$ cat config.mk
export PLATFORM = ihp-sg13g2
export DESIGN_NAME = div_seq_ctrl
export DESIGN_NICKNAME = d
export VERILOG_FILES = /design/src/rtl/div_seq_ctrl.sv
export SDC_FILE = /design/constraint.sdc
export NUM_CORES = 1
export LEC_CHECK = 0
export ABC_AREA = 1
export BUFFER_PORTS_ARGS = -buffer_cell sg13g2_buf_2
export CAP_MARGIN = 10
export CORE_ASPECT_RATIO = 0.8
export CORE_MARGIN = 20
export CORE_UTILIZATION = 35
export DETAILED_ROUTE_END_ITERATION = 16
export GPL_TIMING_DRIVEN = 0
export PLACE_DENSITY_LB_ADDON = 0.15
export SLEW_MARGIN = 10
export SYNTH_ARGS = -nofsm -noshare
export SYNTH_HDL_FRONTEND = slang
export SYNTH_SLANG_ARGS = --single-unit
$ cat constraint.sdc
create_clock -name clk -period 1.5 [get_ports clk]
set_input_delay 0.225 -clock clk [delete_from_list [all_inputs] [get_ports clk]]
set_output_delay 0.225 -clock clk [all_outputs]
set_load 0.005 [all_outputs]
$ cat src/rtl/div_seq_ctrl.sv
// div_seq_ctrl: schedule sequencer for a clock divider.
//
// Holds an NSTAGE-entry table of {rate select, duration}. On start it walks the
// table from entry 0, driving each entry's rate select to the divider and holding
// it for 'dur' rising edges of the returned divided clock. A stage with dur=0
// lasts exactly one clk cycle with the divider disabled. After the last entry it
// either wraps to entry 0 (loop=1) or returns to idle with a one-cycle done pulse.
//
// Ports:
//   clk      in   system clock, all logic on posedge
//   rst      in   synchronous active-high reset
//   start    in   level request to run the schedule (ignored while running)
//   stop     in   level abort request (wins over start)
//   loop     in   1 = wrap after last stage, 0 = finish after last stage
//   wr_en    in   table write strobe (accepted only while idle)
//   wr_addr  in   table entry index
//   wr_sel   in   rate code to store
//   wr_dur   in   stage length in div_clk rising edges
//   div_clk  in   divided clock, already registered in the clk domain
//   sel      out  rate select to the divider
//   en       out  divider enable
//   stage    out  current table index
//   busy     out  high while running
//   done     out  one-cycle pulse on normal completion
//   wr_err   out  one-cycle pulse when a write is rejected
module div_seq_ctrl #(
    parameter int unsigned NSTAGE = 4,
    parameter int unsigned DURW   = 8,
    localparam int unsigned AW    = (NSTAGE > 1) ? $clog2(NSTAGE) : 1
) (
    input  logic            clk,
    input  logic            rst,
    input  logic            start,
    input  logic            stop,
    input  logic            loop,
    input  logic            wr_en,
    input  logic [AW-1:0]   wr_addr,
    input  logic [1:0]      wr_sel,
    input  logic [DURW-1:0] wr_dur,
    input  logic            div_clk,
    output logic [1:0]      sel,
    output logic            en,
    output logic [AW-1:0]   stage,
    output logic            busy,
    output logic            done,
    output logic            wr_err
);

    typedef enum logic {StIdle, StRun} state_e;

    state_e          state_q, state_d;
    logic [AW-1:0]   stage_q, stage_d;
    logic [DURW-1:0] cnt_q, cnt_d;
    logic [1:0]      sel_q, sel_d;
    logic            en_q, en_d;
    logic            done_q, done_d;
    logic            wr_err_q, wr_err_d;
    logic            div_q;

    logic [1:0]      tbl_sel_q [NSTAGE];
    logic [DURW-1:0] tbl_dur_q [NSTAGE];

    logic            div_rise;
    logic            last_stage;
    logic            stage_end;
    logic [AW-1:0]   next_idx;
    logic [DURW-1:0] cnt_inc;
    logic [DURW-1:0] cur_dur;

    assign div_rise   = div_clk & ~div_q;
    assign last_stage = (stage_q == AW'(NSTAGE - 1));
    assign next_idx   = last_stage ? '0 : stage_q + AW'(1);
    assign cnt_inc    = cnt_q + DURW'(1);
    assign cur_dur    = tbl_dur_q[stage_q];

    // Table storage; writes are only accepted while idle.
    always_ff @(posedge clk) begin
        if (rst) begin
            for (int i = 0; i < NSTAGE; i++) begin
                tbl_sel_q[i] <= '0;
                tbl_dur_q[i] <= '0;
            end
        end else if (state_q == StIdle && wr_en) begin
            tbl_sel_q[wr_addr] <= wr_sel;
            tbl_dur_q[wr_addr] <= wr_dur;
        end
    end

    always_ff @(posedge clk) begin
        if (rst) begin
            state_q  <= StIdle;
            stage_q  <= '0;
            cnt_q    <= '0;
            sel_q    <= '0;
            en_q     <= 1'b0;
            done_q   <= 1'b0;
            wr_err_q <= 1'b0;
            div_q    <= 1'b0;
        end else begin
            state_q  <= state_d;
            stage_q  <= stage_d;
            cnt_q    <= cnt_d;
            sel_q    <= sel_d;
            en_q     <= en_d;
            done_q   <= done_d;
            wr_err_q <= wr_err_d;
            div_q    <= div_clk;
        end
    end

    always_comb begin
        state_d   = state_q;
        stage_d   = stage_q;
        cnt_d     = cnt_q;
        sel_d     = sel_q;
        en_d      = en_q;
        done_d    = 1'b0;
        wr_err_d  = 1'b0;
        stage_end = 1'b0;

        unique case (state_q)
            StIdle: begin
                en_d = 1'b0;
                if (start && !stop) begin
                    state_d = StRun;
                    stage_d = '0;
                    cnt_d   = '0;
                    sel_d   = tbl_sel_q[0];
                    en_d    = (tbl_dur_q[0] != '0);
                end
            end
            StRun: begin
                if (wr_en) begin
                    wr_err_d = 1'b1;
                end
                if (stop) begin
                    // Abort: stage and sel hold, any edge this cycle is dropped.
                    state_d = StIdle;
                    en_d    = 1'b0;
                    cnt_d   = '0;
                end else begin
                    if (cur_dur == '0) begin
                        stage_end = 1'b1;
                    end else if (div_rise) begin
                        if (cnt_inc == cur_dur) begin
                            stage_end = 1'b1;
                        end else begin
                            cnt_d = cnt_inc;
                        end
                    end
                    if (stage_end) begin
                        cnt_d = '0;
                        if (last_stage && !loop) begin
                            state_d = StIdle;
                            en_d    = 1'b0;
                            done_d  = 1'b1;
                        end else begin
                            stage_d = next_idx;
                            sel_d   = tbl_sel_q[next_idx];
                            en_d    = (tbl_dur_q[next_idx] != '0);
                        end
                    end
                end
            end
            default: state_d = StIdle;
        endcase
    end

    assign sel    = sel_q;
    assign en     = en_q;
    assign stage  = stage_q;
    assign busy   = (state_q == StRun);
    assign done   = done_q;
    assign wr_err = wr_err_q;

endmodule

==> impl_summary.md, run 1 <==
Final layout
In the final layout, the multi-input gates occupy between 0.002 and 0.003 mm². From synthesis to final layout, the design area changed by 36.2%. The sequential cell area in the final layout is 0.00290 mm². The share of cells above drive strength 1 is approximately 22%. The final non-filler cell total is between 500 and 600. The cell area after layout is between 0.008 and 0.009 mm². In the final design database the tool counted around 600 nets. The repair_antennas step left the layout with diodes totalling 0. The layout has slightly below 1000 filler cells.

Critical path
The critical path launch point type is a register. The worst setup path is of the register to register kind. The data arrival time at the worst-slack endpoint is 1.86 ns. STA classifies the critical path endpoint as a register. The critical path starts at cnt_q[0]$_SDFFE_PP0P_. At the worst endpoint, the required time is about 1.7 ns. The critical register-to-register path startpoint is cnt_q[0]$_SDFFE_PP0P_. Along the worst path, the maximum fanout reaches 8.

Floorplanning
The core outline area is around 0.017 mm². From left edge to right edge, the die measures around 190 µm. The floorplan has 30 rows. The number of placed I/O pins is 27. The area enclosed by the die boundary is 0.0294 mm². The die is around 160 µm tall. Across the placement rows, the number of tap cells is 0. The initial standard-cell utilization of the core is a little over a third.

Routing
The antenna violation net count after detailed routing is 0. The number of DRC violations after detailed-routing iteration 0 is 125. The first detailed-routing pass ran for 4 iterations. The final routed DRC violation total is 0. Using the TritonRoute via totals, the vias-per-cell ratio works out to ~5.5. The routed design has 14900 µm of wire. The via count of the routed design is 3265. Dividing the detail-routed wire length by the instance count gives ~25 µm.

GRT
The most congested layer reported by global routing is Metal2. The overflow left after global routing is 0. The wire length of the first global-routing pass is between 20000 and 25000 µm. Global routing consumed, on the Metal4 layer, 0% of the routing resources.

The global-route Metal2 utilization is ~16%. The Metal3 capacity usage during global routing is between 10% and 20%. The maximum number of pins on one net before global-route repair is 17. Across every metal layer, demand over resource in global routing totals ~7.0%.

The initial antenna violation count is 0. The number of global-route vias before repair is roughly 3300.

STA
Setup repair after global routing could not meet its margin everywhere. The minimum clock period is ~1.7 ns. The setup-violating endpoint count in the final report is 17.

The final max-slew violation count is 0. The final count of hold timing violations is 0. The slew at the pin closest to its max-slew limit is 0.366 ns. The number of max-fanout violations in the final report is 1. The worst clock skew is 0.00784 ns. The final setup slack of the worst path is -0.194 ns. On the final layout, the worst hold slack is ~0.10 ns. Measured against its own limit, the worst slew margin works out to between 80% and 90%. The final critical path takes up 113% of the cycle.

The peak clock frequency supported by timing is between 0.5 and 0.6 GHz.

Placement
The wire-length estimate of the detail-placed layout is 11100 µm. The congestion estimate from routability-driven global placement came to between 0.4 and 0.5. The number of buffers added on ports is 26. The number of cells in the design after placement is 536. Once placement finished, the instance area stood at a little under 0.007 mm².

Synth
After synthesis, flip-flops and latches occupy a little under half of the total area. After synthesis the netlist holds a flip-flop and latch count of between 50 and 60. Sorting the synthesized cells by how often they occur yields 115 x nand2_1, 59 x dfrbpq_1, 50 x o21ai_1. The post-synthesis cell type with the largest combined area is dfrbpq_1. Synthesis instantiated 30 different standard cells from the library. The synthesized area is about 0.006 mm². By area the synthesized netlist is led by dfrbpq_1 48%, nand2_1 14%, o21ai_1 7.5%. The synthesized netlist cell count is ~430. The most common cell in the netlist is nand2_1. The share of the synthesized area in the top cell type is between 40% and 50%.

Averaged over all synthesized cells, the footprint is roughly 14 µm². The most instantiated flip-flop cell in the synthesis netlist is dfrbpq_1. The number of warning messages in the yosys log is 1.

Clock network
Buffers inserted during clock tree synthesis total 17. The clock latency reported for the late side of the worst-skew pair is around 0.29 ns. Buffers inserted to repair hold after CTS numbered 0. The clock passes through at most 2 buffers. The TritonCTS clock tree is built. CTS placed an instance of buf_8 at the clock tree root. CTS saw between 50 and 60 sinks.

CTS built an H-tree with a depth of 4. The clock transition at the register clock pins on the worst setup and hold paths after CTS is about 0.03 ns.

Power and ir drop
The ratio of total power to cell area is about 600 mW/mm². Across the VDD grid, the largest voltage drop is about 13 mV. The leakage power total is 574 nW.

Job
Across the run, the number of max-cap violations was 0.

Hold path
The startpoint identified for the worst hold timing path is div_clk. The tightest min-delay check is of the input pin to register type.

Outcome
The checks that failed: max-fanout violations, negative setup slack. The run finished, with violations left.
## final cells by class
cell class	instances	area share, %
Buffer	9	1.61
Clock buffer	17	9.11
Clock inverter	5	0.331
Inverter	46	3.18
Multi-Input combinational cell	314	34.9
Sequential cell	59	35.3
Tie cell	59	5.21
Timing Repair Buffer	86	10.4
## state kept, by name (all words and copies together) (netlist names), named ones only
signal	count
wr_err	1
busy	1
en	1
done	1
div_q	1
sel	2
tbl_dur_q	32
stage	2
cnt_q	8
tbl_sel_q	8
## cell usage in the layout, fill, tap and decap left out
cell type  count
nand2_1       88
dfrbpq_2       5
nor2_1        23
nor3_2         4
inv_2          3
a21o_1         1
nand2_2       38
a21oi_2        4
nor3_1         7
inv_1         47
buf_8          8
and3_1         1
nand2b_1       1
nor2b_2        9
nor4_1         6
buf_16        18
or2_1          1
xor2_1         1
tiehi         59
a22oi_1        2
nand4_1       12
nand3_1       38
buf_4          7
and4_2         1
buf_1         49
a21oi_1       10
o21ai_1       50
and2_1         4
xnor2_1        1
buf_2         30
nor2_2         4
nand2b_2       1
inv_4          1
dfrbpq_1      54
nor2b_1        7
## power by group
part | switching (mW) | internal, mW
combinational | 0.244 | 0.177
clock | 0.628 | 1.60
sequential | 0.0399 | 2.22
## stage by stage
stage	total power [mW]	setup slack [ns]	utilization, %	setup TNS [ns]
after floorplan	2.50	0.0989	-	0
after global placement	2.60	-0.222	40.3	-5.43
after detailed placement	2.62	-0.588	41.2	-19.51
after CTS	4.93	-0.138	49.2	-1.76
after global routing	5.06	-0.304	49.5	-3.93
final	4.92	-0.194	49.5	-1.93
## layer usage
layer	vias to the layer above	wire [µm]	part of all wire, %
Metal5	-	0	0
Metal4	0	474	3.2
Metal3	91	7180	48
Metal2	1442	7220	49
Metal1	1732	-	-
## kinds of logic (layout without fill, tap and decap cells)
group,after synthesis,after routing,share of synthesized area [%]
compound gates,67,67,10.2
xor+xnor,2,2,0.481
buf+inv,58,163,6.82
flops,59,59,47.9
other cells,1,59,0.120
simple gates,245,245,34.5
## critical path: stages, from the launching register on
cell	delay, ns
dfrbpq_2	0.19
nand3_1	0.13
nor3_2	0.14
buf_1	0.10
buf_1	0.07
nor2_2	0.05
a21oi_2	0.07
nand2_2	0.06
nor2_2	0.06
nand3_1	0.11
nand4_1	0.06
buf_2	0.09
buf_8	0.08
nand2_2	0.05
buf_8	0.10
nand2_1	0.07
nand2_2	0.07
nor2b_2	0.06
## final timing paths
| kind | to | slack, ns | cells past startpoint |
|---|---|---|---|
| worst min-delay path | div_q$_SDFF_PP0_ | 0.1 | 3 |
| worst min register to register | tbl_sel_q[0][0]$_SDFFCE_PN0P_ | 0.30 | 2 |
| worst max-delay path | cnt_q[7]$_SDFFE_PP0P_ | -0.19 | 17 |
| worst max register to register | cnt_q[7]$_SDFFE_PP0P_ | -0.19 | 17 |
## what timing repair did
item	in CTS	in global routing
gates resized for setup	59	12
hold endpoints to repair	0	0
pin swaps	27	14
setup buffers	39	6
endpoints found under the setup margin	56	21
Power figures use the tool's default switching activity.
==> run 2: changes to the inputs <==
--- a/config.mk
+++ b/config.mk
@@ -18,3 +18,4 @@
 export SYNTH_ARGS = -nofsm -noshare
 export SYNTH_HDL_FRONTEND = slang
 export SYNTH_SLANG_ARGS = --single-unit
+export TNS_END_PERCENT = 10
==> run 2 against run 1 <==
First-iteration DRC count grew 45%. Worst setup slack lost 0.028 ns. Clock power hardly changed. Via count grew 1.5%. Count of clock-buffer cells in the layout unchanged. The flow still finishes with violations (max-fanout violations, negative setup slack). Worst hold slack got worse by 0.0066 ns. Total power decreased by 0.18%. Clock skew fell by 0.0033 ns. Routed wire length fell by 0.13%. Core utilization is 0.11 points lower.
==> impl_summary.md, run 2 (synthesis gave the netlist of run 1 again) <==
STA
The final worst-path cycle share is 115% (+1.8 points). Setup repair after global routing could not meet its margin everywhere. The number of max-fanout violations in the final report is 1 (unchanged). The minimum clock period was 1.72 ns (+0.0276 ns). The tightest hold margin came to 0.0933 ns (-0.00656 ns). The setup-violating endpoint count in the final report is 17 (unchanged). The worst clock skew is 0.00454 ns (-0.00329 ns). The peak clock frequency supported by timing is 0.581 GHz (-1.6%). The worst-case headroom to the max-slew limit is 84.5% (-0.89 points). The final count of hold timing violations is 0 (unchanged). The final total negative setup slack came to -2.62 ns (-0.693 ns). The final setup slack of the worst path was -0.221 ns (-0.0276 ns). The slew at the pin closest to its max-slew limit is 0.388 ns (+0.0222 ns). The final max-slew violation count is 0 (unchanged).

Routing
The via count of the routed design came to 3313 (+1.5%). The number of DRC violations after detailed-routing iteration 0 is 181 (+45%). The antenna violation net count after detailed routing came to 0 (unchanged). The wire length on Metal2 was 7120 µm (-1.3%). The routed length on Metal3 is 7230 µm (+0.72%). The sum of Metal4 wire segment lengths after detailed routing came to 498 µm (+5.1%).

The average wire length per cell after detail routing was 25.0 µm (about the same). The number of search-and-repair iterations in the first detailed-routing pass was 4 (unchanged). The number of vias per cell after detailed routing was 5.58 (+1.6%). The final routed DRC violation total came to 0 (unchanged).

The overall routed net length is 14900 µm (-0.13%).

Final layout
Ranked by flip-flop count, first place goes to tbl_dur_q. The fraction of the core area covered by cells at the end of the flow is 49.4% (-0.11 points). From synthesis to final layout, the design area changed by 35.9%. The cell area after layout is 0.00821 mm² (-0.22%). The count of inserted antenna diode cells is 0 (unchanged). The combined area of the multi-input logic cells came to 0.00282 mm² (-2.0%). The library cell used most frequently in the layout, excluding fill and tap cells, is nand2_1. The share of cells above drive strength 1 is 21.7% (-0.64 points). The library cells used most frequently in the layout, excluding fill and tap cells, are 98 x nand2_1, 59 x tiehi, 52 x dfrbpq_1. The count of filler cells inserted in the layout is 978 (-0.20%). The largest registers in the layout are tbl_dur_q (32), cnt_q (8), tbl_sel_q (8). The number of nets in the layout is 610 (-0.16%).

The sequential cell area in the final layout is 0.00290 mm² (+0.13%). The flip-flop count of the largest register after layout is 32 (unchanged).

Outcome
The run finished, with violations left. The final reports fail on max-fanout violations, negative setup slack.

Job
The max capacitance violation total was 0 (unchanged).

GRT
The number of global-route vias before repair is 3356 (+0.21%). The wire length of the first global-routing pass is 22500 µm (about the same). The overflow left after global routing came to 0 (unchanged). The overall routing resource usage is 7.01% (about the same). The initial antenna violation count was 0 (unchanged). The maximum number of pins on one net before global-route repair came to 17 (unchanged).

Placement
The final weighted congestion in routability-driven placement is 0.492 (unchanged). The HPWL after detailed placement is 11100 µm (unchanged). The number of buffers added on ports came to 26 (unchanged). The worst slack at placement is -0.588 ns (unchanged).

The instance area at placement came to 0.00684 mm² (unchanged).

Critical path
The critical path launch point is cnt_q[1]$_SDFFE_PP0P_. Traced cell by cell, the critical path runs through nand3_1 > nor3_2 > nand3_1 > buf_1 > nand2_2 > nand2_2 > nand2_1 > nand2_1 > nand3_1 > buf_4 > buf_8 > buf_2 > nand4_1 > nand3_1 > nor2b_2. The type of the worst setup path is register to register.

The most frequent cell on the critical path is nand3_1. The critical register-to-register path startpoint is cnt_q[1]$_SDFFE_PP0P_. The critical path launch point type is a register. The worst setup path is captured at a register.

The maximum cell stage delay along the critical path came to 0.20 ns (about the same). The required time reported for the critical path endpoint was 1.67 ns (about the same). The maximum fanout along the worst path came to 6 (-2). The data arrival time at the worst-slack endpoint is 1.89 ns (+0.03 ns). For this design, the slowest cell found on the critical path is dfrbpq_2.

Floorplanning
The number of placed I/O pins is 27 (unchanged). The number of tap cells inserted was 0 (unchanged). The count of standard-cell rows is 30 (unchanged).

The core outline area is 0.0166 mm² (unchanged). The initial standard-cell utilization of the core is 36.4% (unchanged). The die boundary height is 157 µm (unchanged). The area enclosed by the die boundary is 0.0294 mm² (unchanged).

The width of the die is 187 µm (unchanged).

Power and ir drop
The leakage power total came to 576 nW (+0.32%). The ratio of total power to cell area is 598 mW/mm² (about the same). The maximum VDD drop was 13.1 mV (+0.12%).

Hold path
The type of the most critical hold path is input pin to register. The startpoint of the tightest hold check path is div_clk.

Clock network
The TritonCTS clock tree is built. The clock transition at the register clock pins on the worst setup and hold paths after CTS is 0.03 ns (about the same). The root buffer selected by CTS is buf_8. The number of clock buffers inserted by TritonCTS is 17 (unchanged). The clock latency reported for the late side of the worst-skew pair is 0.29 ns (about the same). The maximum clock insertion buffer count is 2 (unchanged).

The number of H-tree levels was 4 (unchanged). The number of buffers inserted by hold repair at cts is 0 (unchanged). The total clock sinks is 59 (unchanged).
## run 2: cell count changes in the layout (fill, tap and decap cells not counted), sizes merged
cell and delta:
buf -1
## run 2: routing by layer
metal   share of wire [%]  vias to the layer above  global-route usage (%)
Metal2                 48                     1482                    15.8
Metal1                  -                     1733                       -
Metal5                  0                        -                       0
Metal3                 49                       98                    12.5
Metal4                3.4                        0                  0.0620
## run 2: worst max-delay path, delay by kind of cell, from the launching register on
| family | cells | cell delay, ns |
|---|---|---|
| buffers and inverters | 4 | 0.39 |
| and+or+nand+nor | 11 | 1.01 |
| DFF | 1 | 0.20 |
## run 2: repair_timing
action / in CTS / in global routing
gates resized for setup: 54 / 14
endpoints found under the setup margin: 56 / 51
endpoints found under the hold margin: 0 / 0
pin swaps: 27 / 9
setup buffers: 34 / 6
## run 2: path summary, 6_finish.rpt
| path | slack, ns | endpoint | depth (start not counted) |
|---|---|---|---|
| max reg2reg | -0.22 | cnt_q[6]$_SDFFE_PP0P_ | 15 |
| max | -0.22 | cnt_q[6]$_SDFFE_PP0P_ | 15 |
| min reg2reg | 0.30 | tbl_sel_q[0][0]$_SDFFCE_PN0P_ | 2 |
| min | 0.09 | div_q$_SDFF_PP0_ | 3 |
## run 2: layout make-up
class | instances | share of cell area [%]
flip-flops and latches | 59 | 35.4
multi-input cells | 314 | 34.3
repair buffers | 84 | 10.3
clock buffers | 17 | 9.13
tie cells | 59 | 5.22
inverters | 46 | 3.21
plain buffers | 10 | 2.10
clock inverters | 5 | 0.332
## run 2: power breakdown
group	internal [mW]	switching [mW]	total, mW
registers	2.23	0.0385	2.26
clock network	1.60	0.626	2.23
logic	0.177	0.239	0.416
## run 2: through the flow
| step | power, mW | std cells |
|---|---|---|
| after floorplan | 2.50 | 490 |
| after global placement | 2.60 | 516 |
| after detailed placement | 2.62 | 536 |
| after CTS | 4.92 | 589 |
| after global routing | 5.06 | 594 |
| final | 4.91 | 594 |
==> run 3: changes to the inputs <==
--- a/config.mk
+++ b/config.mk
@@ -5,8 +5,7 @@
 export SDC_FILE = /design/constraint.sdc
 export NUM_CORES = 1
 export LEC_CHECK = 0
-export ABC_AREA = 1
-export BUFFER_PORTS_ARGS = -buffer_cell sg13g2_buf_2
+export BUFFER_PORTS_ARGS = -buffer_cell sg13g2_buf_1
 export CAP_MARGIN = 10
 export CORE_ASPECT_RATIO = 0.8
 export CORE_MARGIN = 20
==> run 3 against run 2 <==
The flow still finishes with violations (max-fanout violations, negative setup slack). Non-clock buffer count is 2 higher. Sequential share of layout area fell by 0.59 points. Synthesized cell count is 6.3% lower. Clock power increased by 4%. Die area rose by 3.1%. Total power fell by 1.0%. Maximum frequency grew 0.55%. Worst hold slack worse by 0.010 ns. Critical path type unchanged.
==> impl_summary.md, run 3 <==
Critical path
Among the stages of the critical path, the cell type that occurs most often is buf_8. The critical path goes through buf_8 > mux4_1 > xnor2_1 > nor2b_1 > nor4_2 > and3_1 > buf_8 > a21oi_2 > buf_8 > buf_16 > buf_1 > o21ai_1 > a21oi_1. The type of the worst setup path is register to register.

Broken down by cell family, the worst path's largest delay share belongs to simple AND/OR/NAND/NOR gates. The maximum cell stage delay along the critical path is 0.22 ns (+0.02 ns). The data arrival time at the worst-slack endpoint is 1.88 ns (about the same).

The maximum fanout along the worst path came to 7 (+1). The type of element capturing the critical path is a register. The sum of buffers and inverters on the critical path is 5 (+1).

The largest individual stage delay along the critical path comes from the cell dfrbpq_2. The required time reported for the critical path endpoint came to 1.67 ns (about the same). The critical path launch point type is a register.

Final layout
The final non-filler cell total is 566 (-4.7%). The growth of design area from synthesis to finish is 32.5%. The count of inserted antenna diode cells is 0 (unchanged).

More flip-flops sit in one register than any other, and that register is tbl_dur_q. Leaving out fill and tap cells, the most frequent cells in the layout are 81 x nand2_1, 75 x buf_1, 60 x o21ai_1. The number of nets in the layout is 572 (-6.2%).

The largest registers in the layout are tbl_dur_q (32), cnt_q (8), tbl_sel_q (8). The cell area after layout was 0.00832 mm² (+1.4%). The library cell used most frequently in the layout, excluding fill and tap cells, is nand2_1.

The flip-flop count of the largest register after layout came to 32 (unchanged). The share of cells above drive strength 1 is 12.5% (-9.2 points). The count of filler cells inserted in the layout is 1016 (+3.9%).

Routing
The number of vias per cell after detailed routing is 5.81 (+4.2%). The average wire length per cell after detail routing came to 26.6 µm (+6.2%). The overall routed net length is 15000 µm (+1.2%). The antenna violation net count after detailed routing came to 0 (unchanged). The number of DRC violations after detailed-routing iteration 0 came to 176 (-2.8%). The number of search-and-repair iterations in the first detailed-routing pass was 5 (+1). The via count of the routed design is 3290 (-0.69%). The final routed DRC violation total is 0 (unchanged).

GRT
The initial antenna violation count was 0 (unchanged). The number of global-route vias before repair is 3494 (+4.1%). The overall routing resource usage is 6.95% (-0.068 points). The wire length of the first global-routing pass is 23500 µm (+4.6%). The Metal4 demand-to-capacity share in global routing was 0% (-0.062 points). The global-route Metal2 utilization is 15.8% (-0.018 points).

The overflow left after global routing was 0 (unchanged). The Metal3 capacity usage during global routing came to 12.3% (-0.18 points). The maximum number of pins on one net before global-route repair is 17 (unchanged).

The most congested layer reported by global routing is Metal2.

STA
The number of max-fanout violations in the final report was 1 (unchanged). The final worst-path cycle share is 114% (-0.63 points). The peak clock frequency supported by timing was 0.584 GHz (+0.55%).

The slew at the pin closest to its max-slew limit came to 0.366 ns (-0.0226 ns). The final max-slew violation count is 0 (unchanged). The minimum clock period is 1.71 ns (-0.00938 ns). The setup-violating endpoint count in the final report is 17 (unchanged).

The final setup slack of the worst path came to -0.212 ns (+0.00938 ns). The worst-case headroom to the max-slew limit is 85.4% (+0.90 points). Setup repair after global routing could not meet its margin everywhere. The worst clock skew came to 0.00710 ns (+0.00256 ns). The final count of hold timing violations is 0 (unchanged).

Synth
The share of the synthesized netlist area taken by xor and xnor gates came to 1.85% (+1.4 points). The post-synthesis cell type with the largest combined area is dfrbpq_1. The portion of the post-synthesis area used by sequential elements is 46.0% (-1.9 points). The mux share of post-synthesis cell area is 5.98% (+6.0 points). The simple-gate portion of the synthesized area is 25.7% (-8.8 points).

Ranked by instance count, the synthesized netlist is headed by 83 x nand2_1, 60 x o21ai_1, 59 x dfrbpq_1. The most instantiated flip-flop cell in the synthesis netlist is dfrbpq_1. The synthesized area was 0.00628 mm² (+4.0%). The most common cell in the netlist is nand2_1.

The share of the synthesized area in the top cell type is 46.0% (-1.9 points). The area fraction in compound gates after synthesis was 14.7% (+4.5 points). The post-synthesis cell type count is 37 (+23%). The post-synthesis average cell area is 15.5 µm² (+11%). After synthesis, the largest family of logic cells by area is simple AND/OR/NAND/NOR gates.

The post-synthesis register bit count is 59 (unchanged). The number of warning messages in the yosys log is 1 (unchanged). The synthesized netlist cell count is 405 (-6.3%).

By area the synthesized netlist is led by dfrbpq_1 46%, nand2_1 9.6%, o21ai_1 8.7%.

Job
The max capacitance violation total is 0 (unchanged).

Hold path
The tightest min-delay check is of the input pin to register type.

Clock network
The number of buffers inserted by hold repair at cts is 0 (unchanged). The TritonCTS clock tree is built. The number of clock buffers inserted by TritonCTS is 17 (unchanged). CTS placed an instance of buf_8 at the clock tree root. The number of H-tree levels is 4 (unchanged). The maximum clock insertion buffer count is 2 (unchanged). The clock transition at the register clock pins on the worst setup and hold paths after CTS is 0.03 ns (about the same). The total clock sinks is 59 (unchanged). The clock latency reported for the late side of the worst-skew pair was 0.30 ns (about the same).

Outcome
The run finished, with violations left. The final reports fail on max-fanout violations, negative setup slack.

Placement
The final weighted congestion in routability-driven placement is 0.484 (-1.7%). The number of buffers added on ports came to 25 (-3.8%). The HPWL after detailed placement is 11400 µm (+2.8%). The worst slack at placement came to -0.659 ns (-0.0714 ns).

The instance area at placement is 0.00705 mm² (+3.1%). The number of cells in the design after placement is 511 (-4.7%).

Floorplanning
The initial standard-cell utilization of the core came to 37.1% (+0.73 points). The number of placed I/O pins is 27 (unchanged). The area enclosed by the die boundary is 0.0303 mm² (+3.1%).

The width of the die came to 190 µm (+1.6%). The die boundary height is 160 µm (+1.5%). The number of tap cells inserted came to 0 (unchanged). The count of standard-cell rows was 30 (unchanged). The core outline area was 0.0169 mm² (+2.0%).

Power and ir drop
The net switching component of the power is 857 µW (-5.1%). The leakage power total is 585 nW (+1.5%). The cell-internal power came to 4.00 mW (about the same).

The combinational fraction of design power is 6.2% (-2.3 points). The part of the total power dissipated in the clock network was 47.9% (+2.5 points). The share of total power in sequential cells came to 45.8% (-0.3 points). The maximum VDD drop is 11.7 mV (-11%).

The ratio of total power to cell area is 584 mW/mm² (-2.4%). The switching share of power is 17.6% (-0.76 points).
-- run 3: changes by cell type after synthesis, sizes merged, moves of 10 or more --
cell / change
buf: +13
inv: -30
nand2: -43
nand3: -27
o21ai: +10
-- run 3: what timing repair did --
item                       in CTS  in global routing
setup buffers                  20                  5
gates resized for setup        33                 21
setup endpoints to repair      54                 44
pin swaps                      15                 20
-- run 3: cell families (layout without fill, tap and decap cells) --
group,after synthesis,in the layout
and+or+nand+nor,189,189
AOI/OAI and AO/OA,93,93
DFF,59,59
buffers and inverters,41,144
muxes,14,14
xor gates and xnor gates,8,8
other,1,59
-- run 3: path summary, 6_finish.rpt --
kind,startpoint,to,slack [ns],cells past startpoint
setup / recovery,register,cnt_q[3]$_SDFFE_PP0P_,-0.21,13
hold / removal,rst,register,0.08,2
setup reg to reg,register,cnt_q[3]$_SDFFE_PP0P_,-0.21,13
hold reg to reg,tbl_sel_q[3][1]$_DFFE_PP_,tbl_sel_q[3][1]$_DFFE_PP_,0.29,2
-- run 3: cell type report --
class	instances	area [µm²]	share of cell area, %
buffer	24	270	3.25
clock buffer	27	822	9.87
clock inverter	5	27.2	0.327
inverter	16	87.1	1.05
multi-input combinational	304	3090	37.2
sequential	59	2900	34.8
tie	59	428	5.14
timing repair buffer	72	700	8.41
-- run 3: metrics by stage --
step / power [mW] / hold slack [ns] / util (%) / TNS (ns)
3_5_place_dp: 2.51 / 0.287 / 41.7 / -24.49
4_1_cts: 4.87 / 0.0806 / 48.6 / -2.91
2_1_floorplan: 2.41 / 0.264 / - / 0
6_report: 4.86 / 0.0829 / 49.2 / -2.75
5_1_grt: 5.00 / 0.0869 / 49.2 / -4.50
3_3_place_gp: 2.50 / 0.283 / 40.7 / -10.59
-- run 3: power groups by stage --
stage / Clock [mW] / Sequential, mW / Combinational, mW
floorplan: 0 / 2.23 / 0.178
global placement: 0 / 2.25 / 0.252
detailed placement: 0 / 2.25 / 0.268
CTS: 2.35 / 2.23 / 0.291
global route: 2.44 / 2.23 / 0.333
finish: 2.33 / 2.23 / 0.301
-- run 3: metal layers --
layer / wire, µm / vias up
Metal2: 7370 / 1503
Metal4: 372 / 2
Metal1: - / 1709
Metal3: 7280 / 76
Metal5: 12 / -
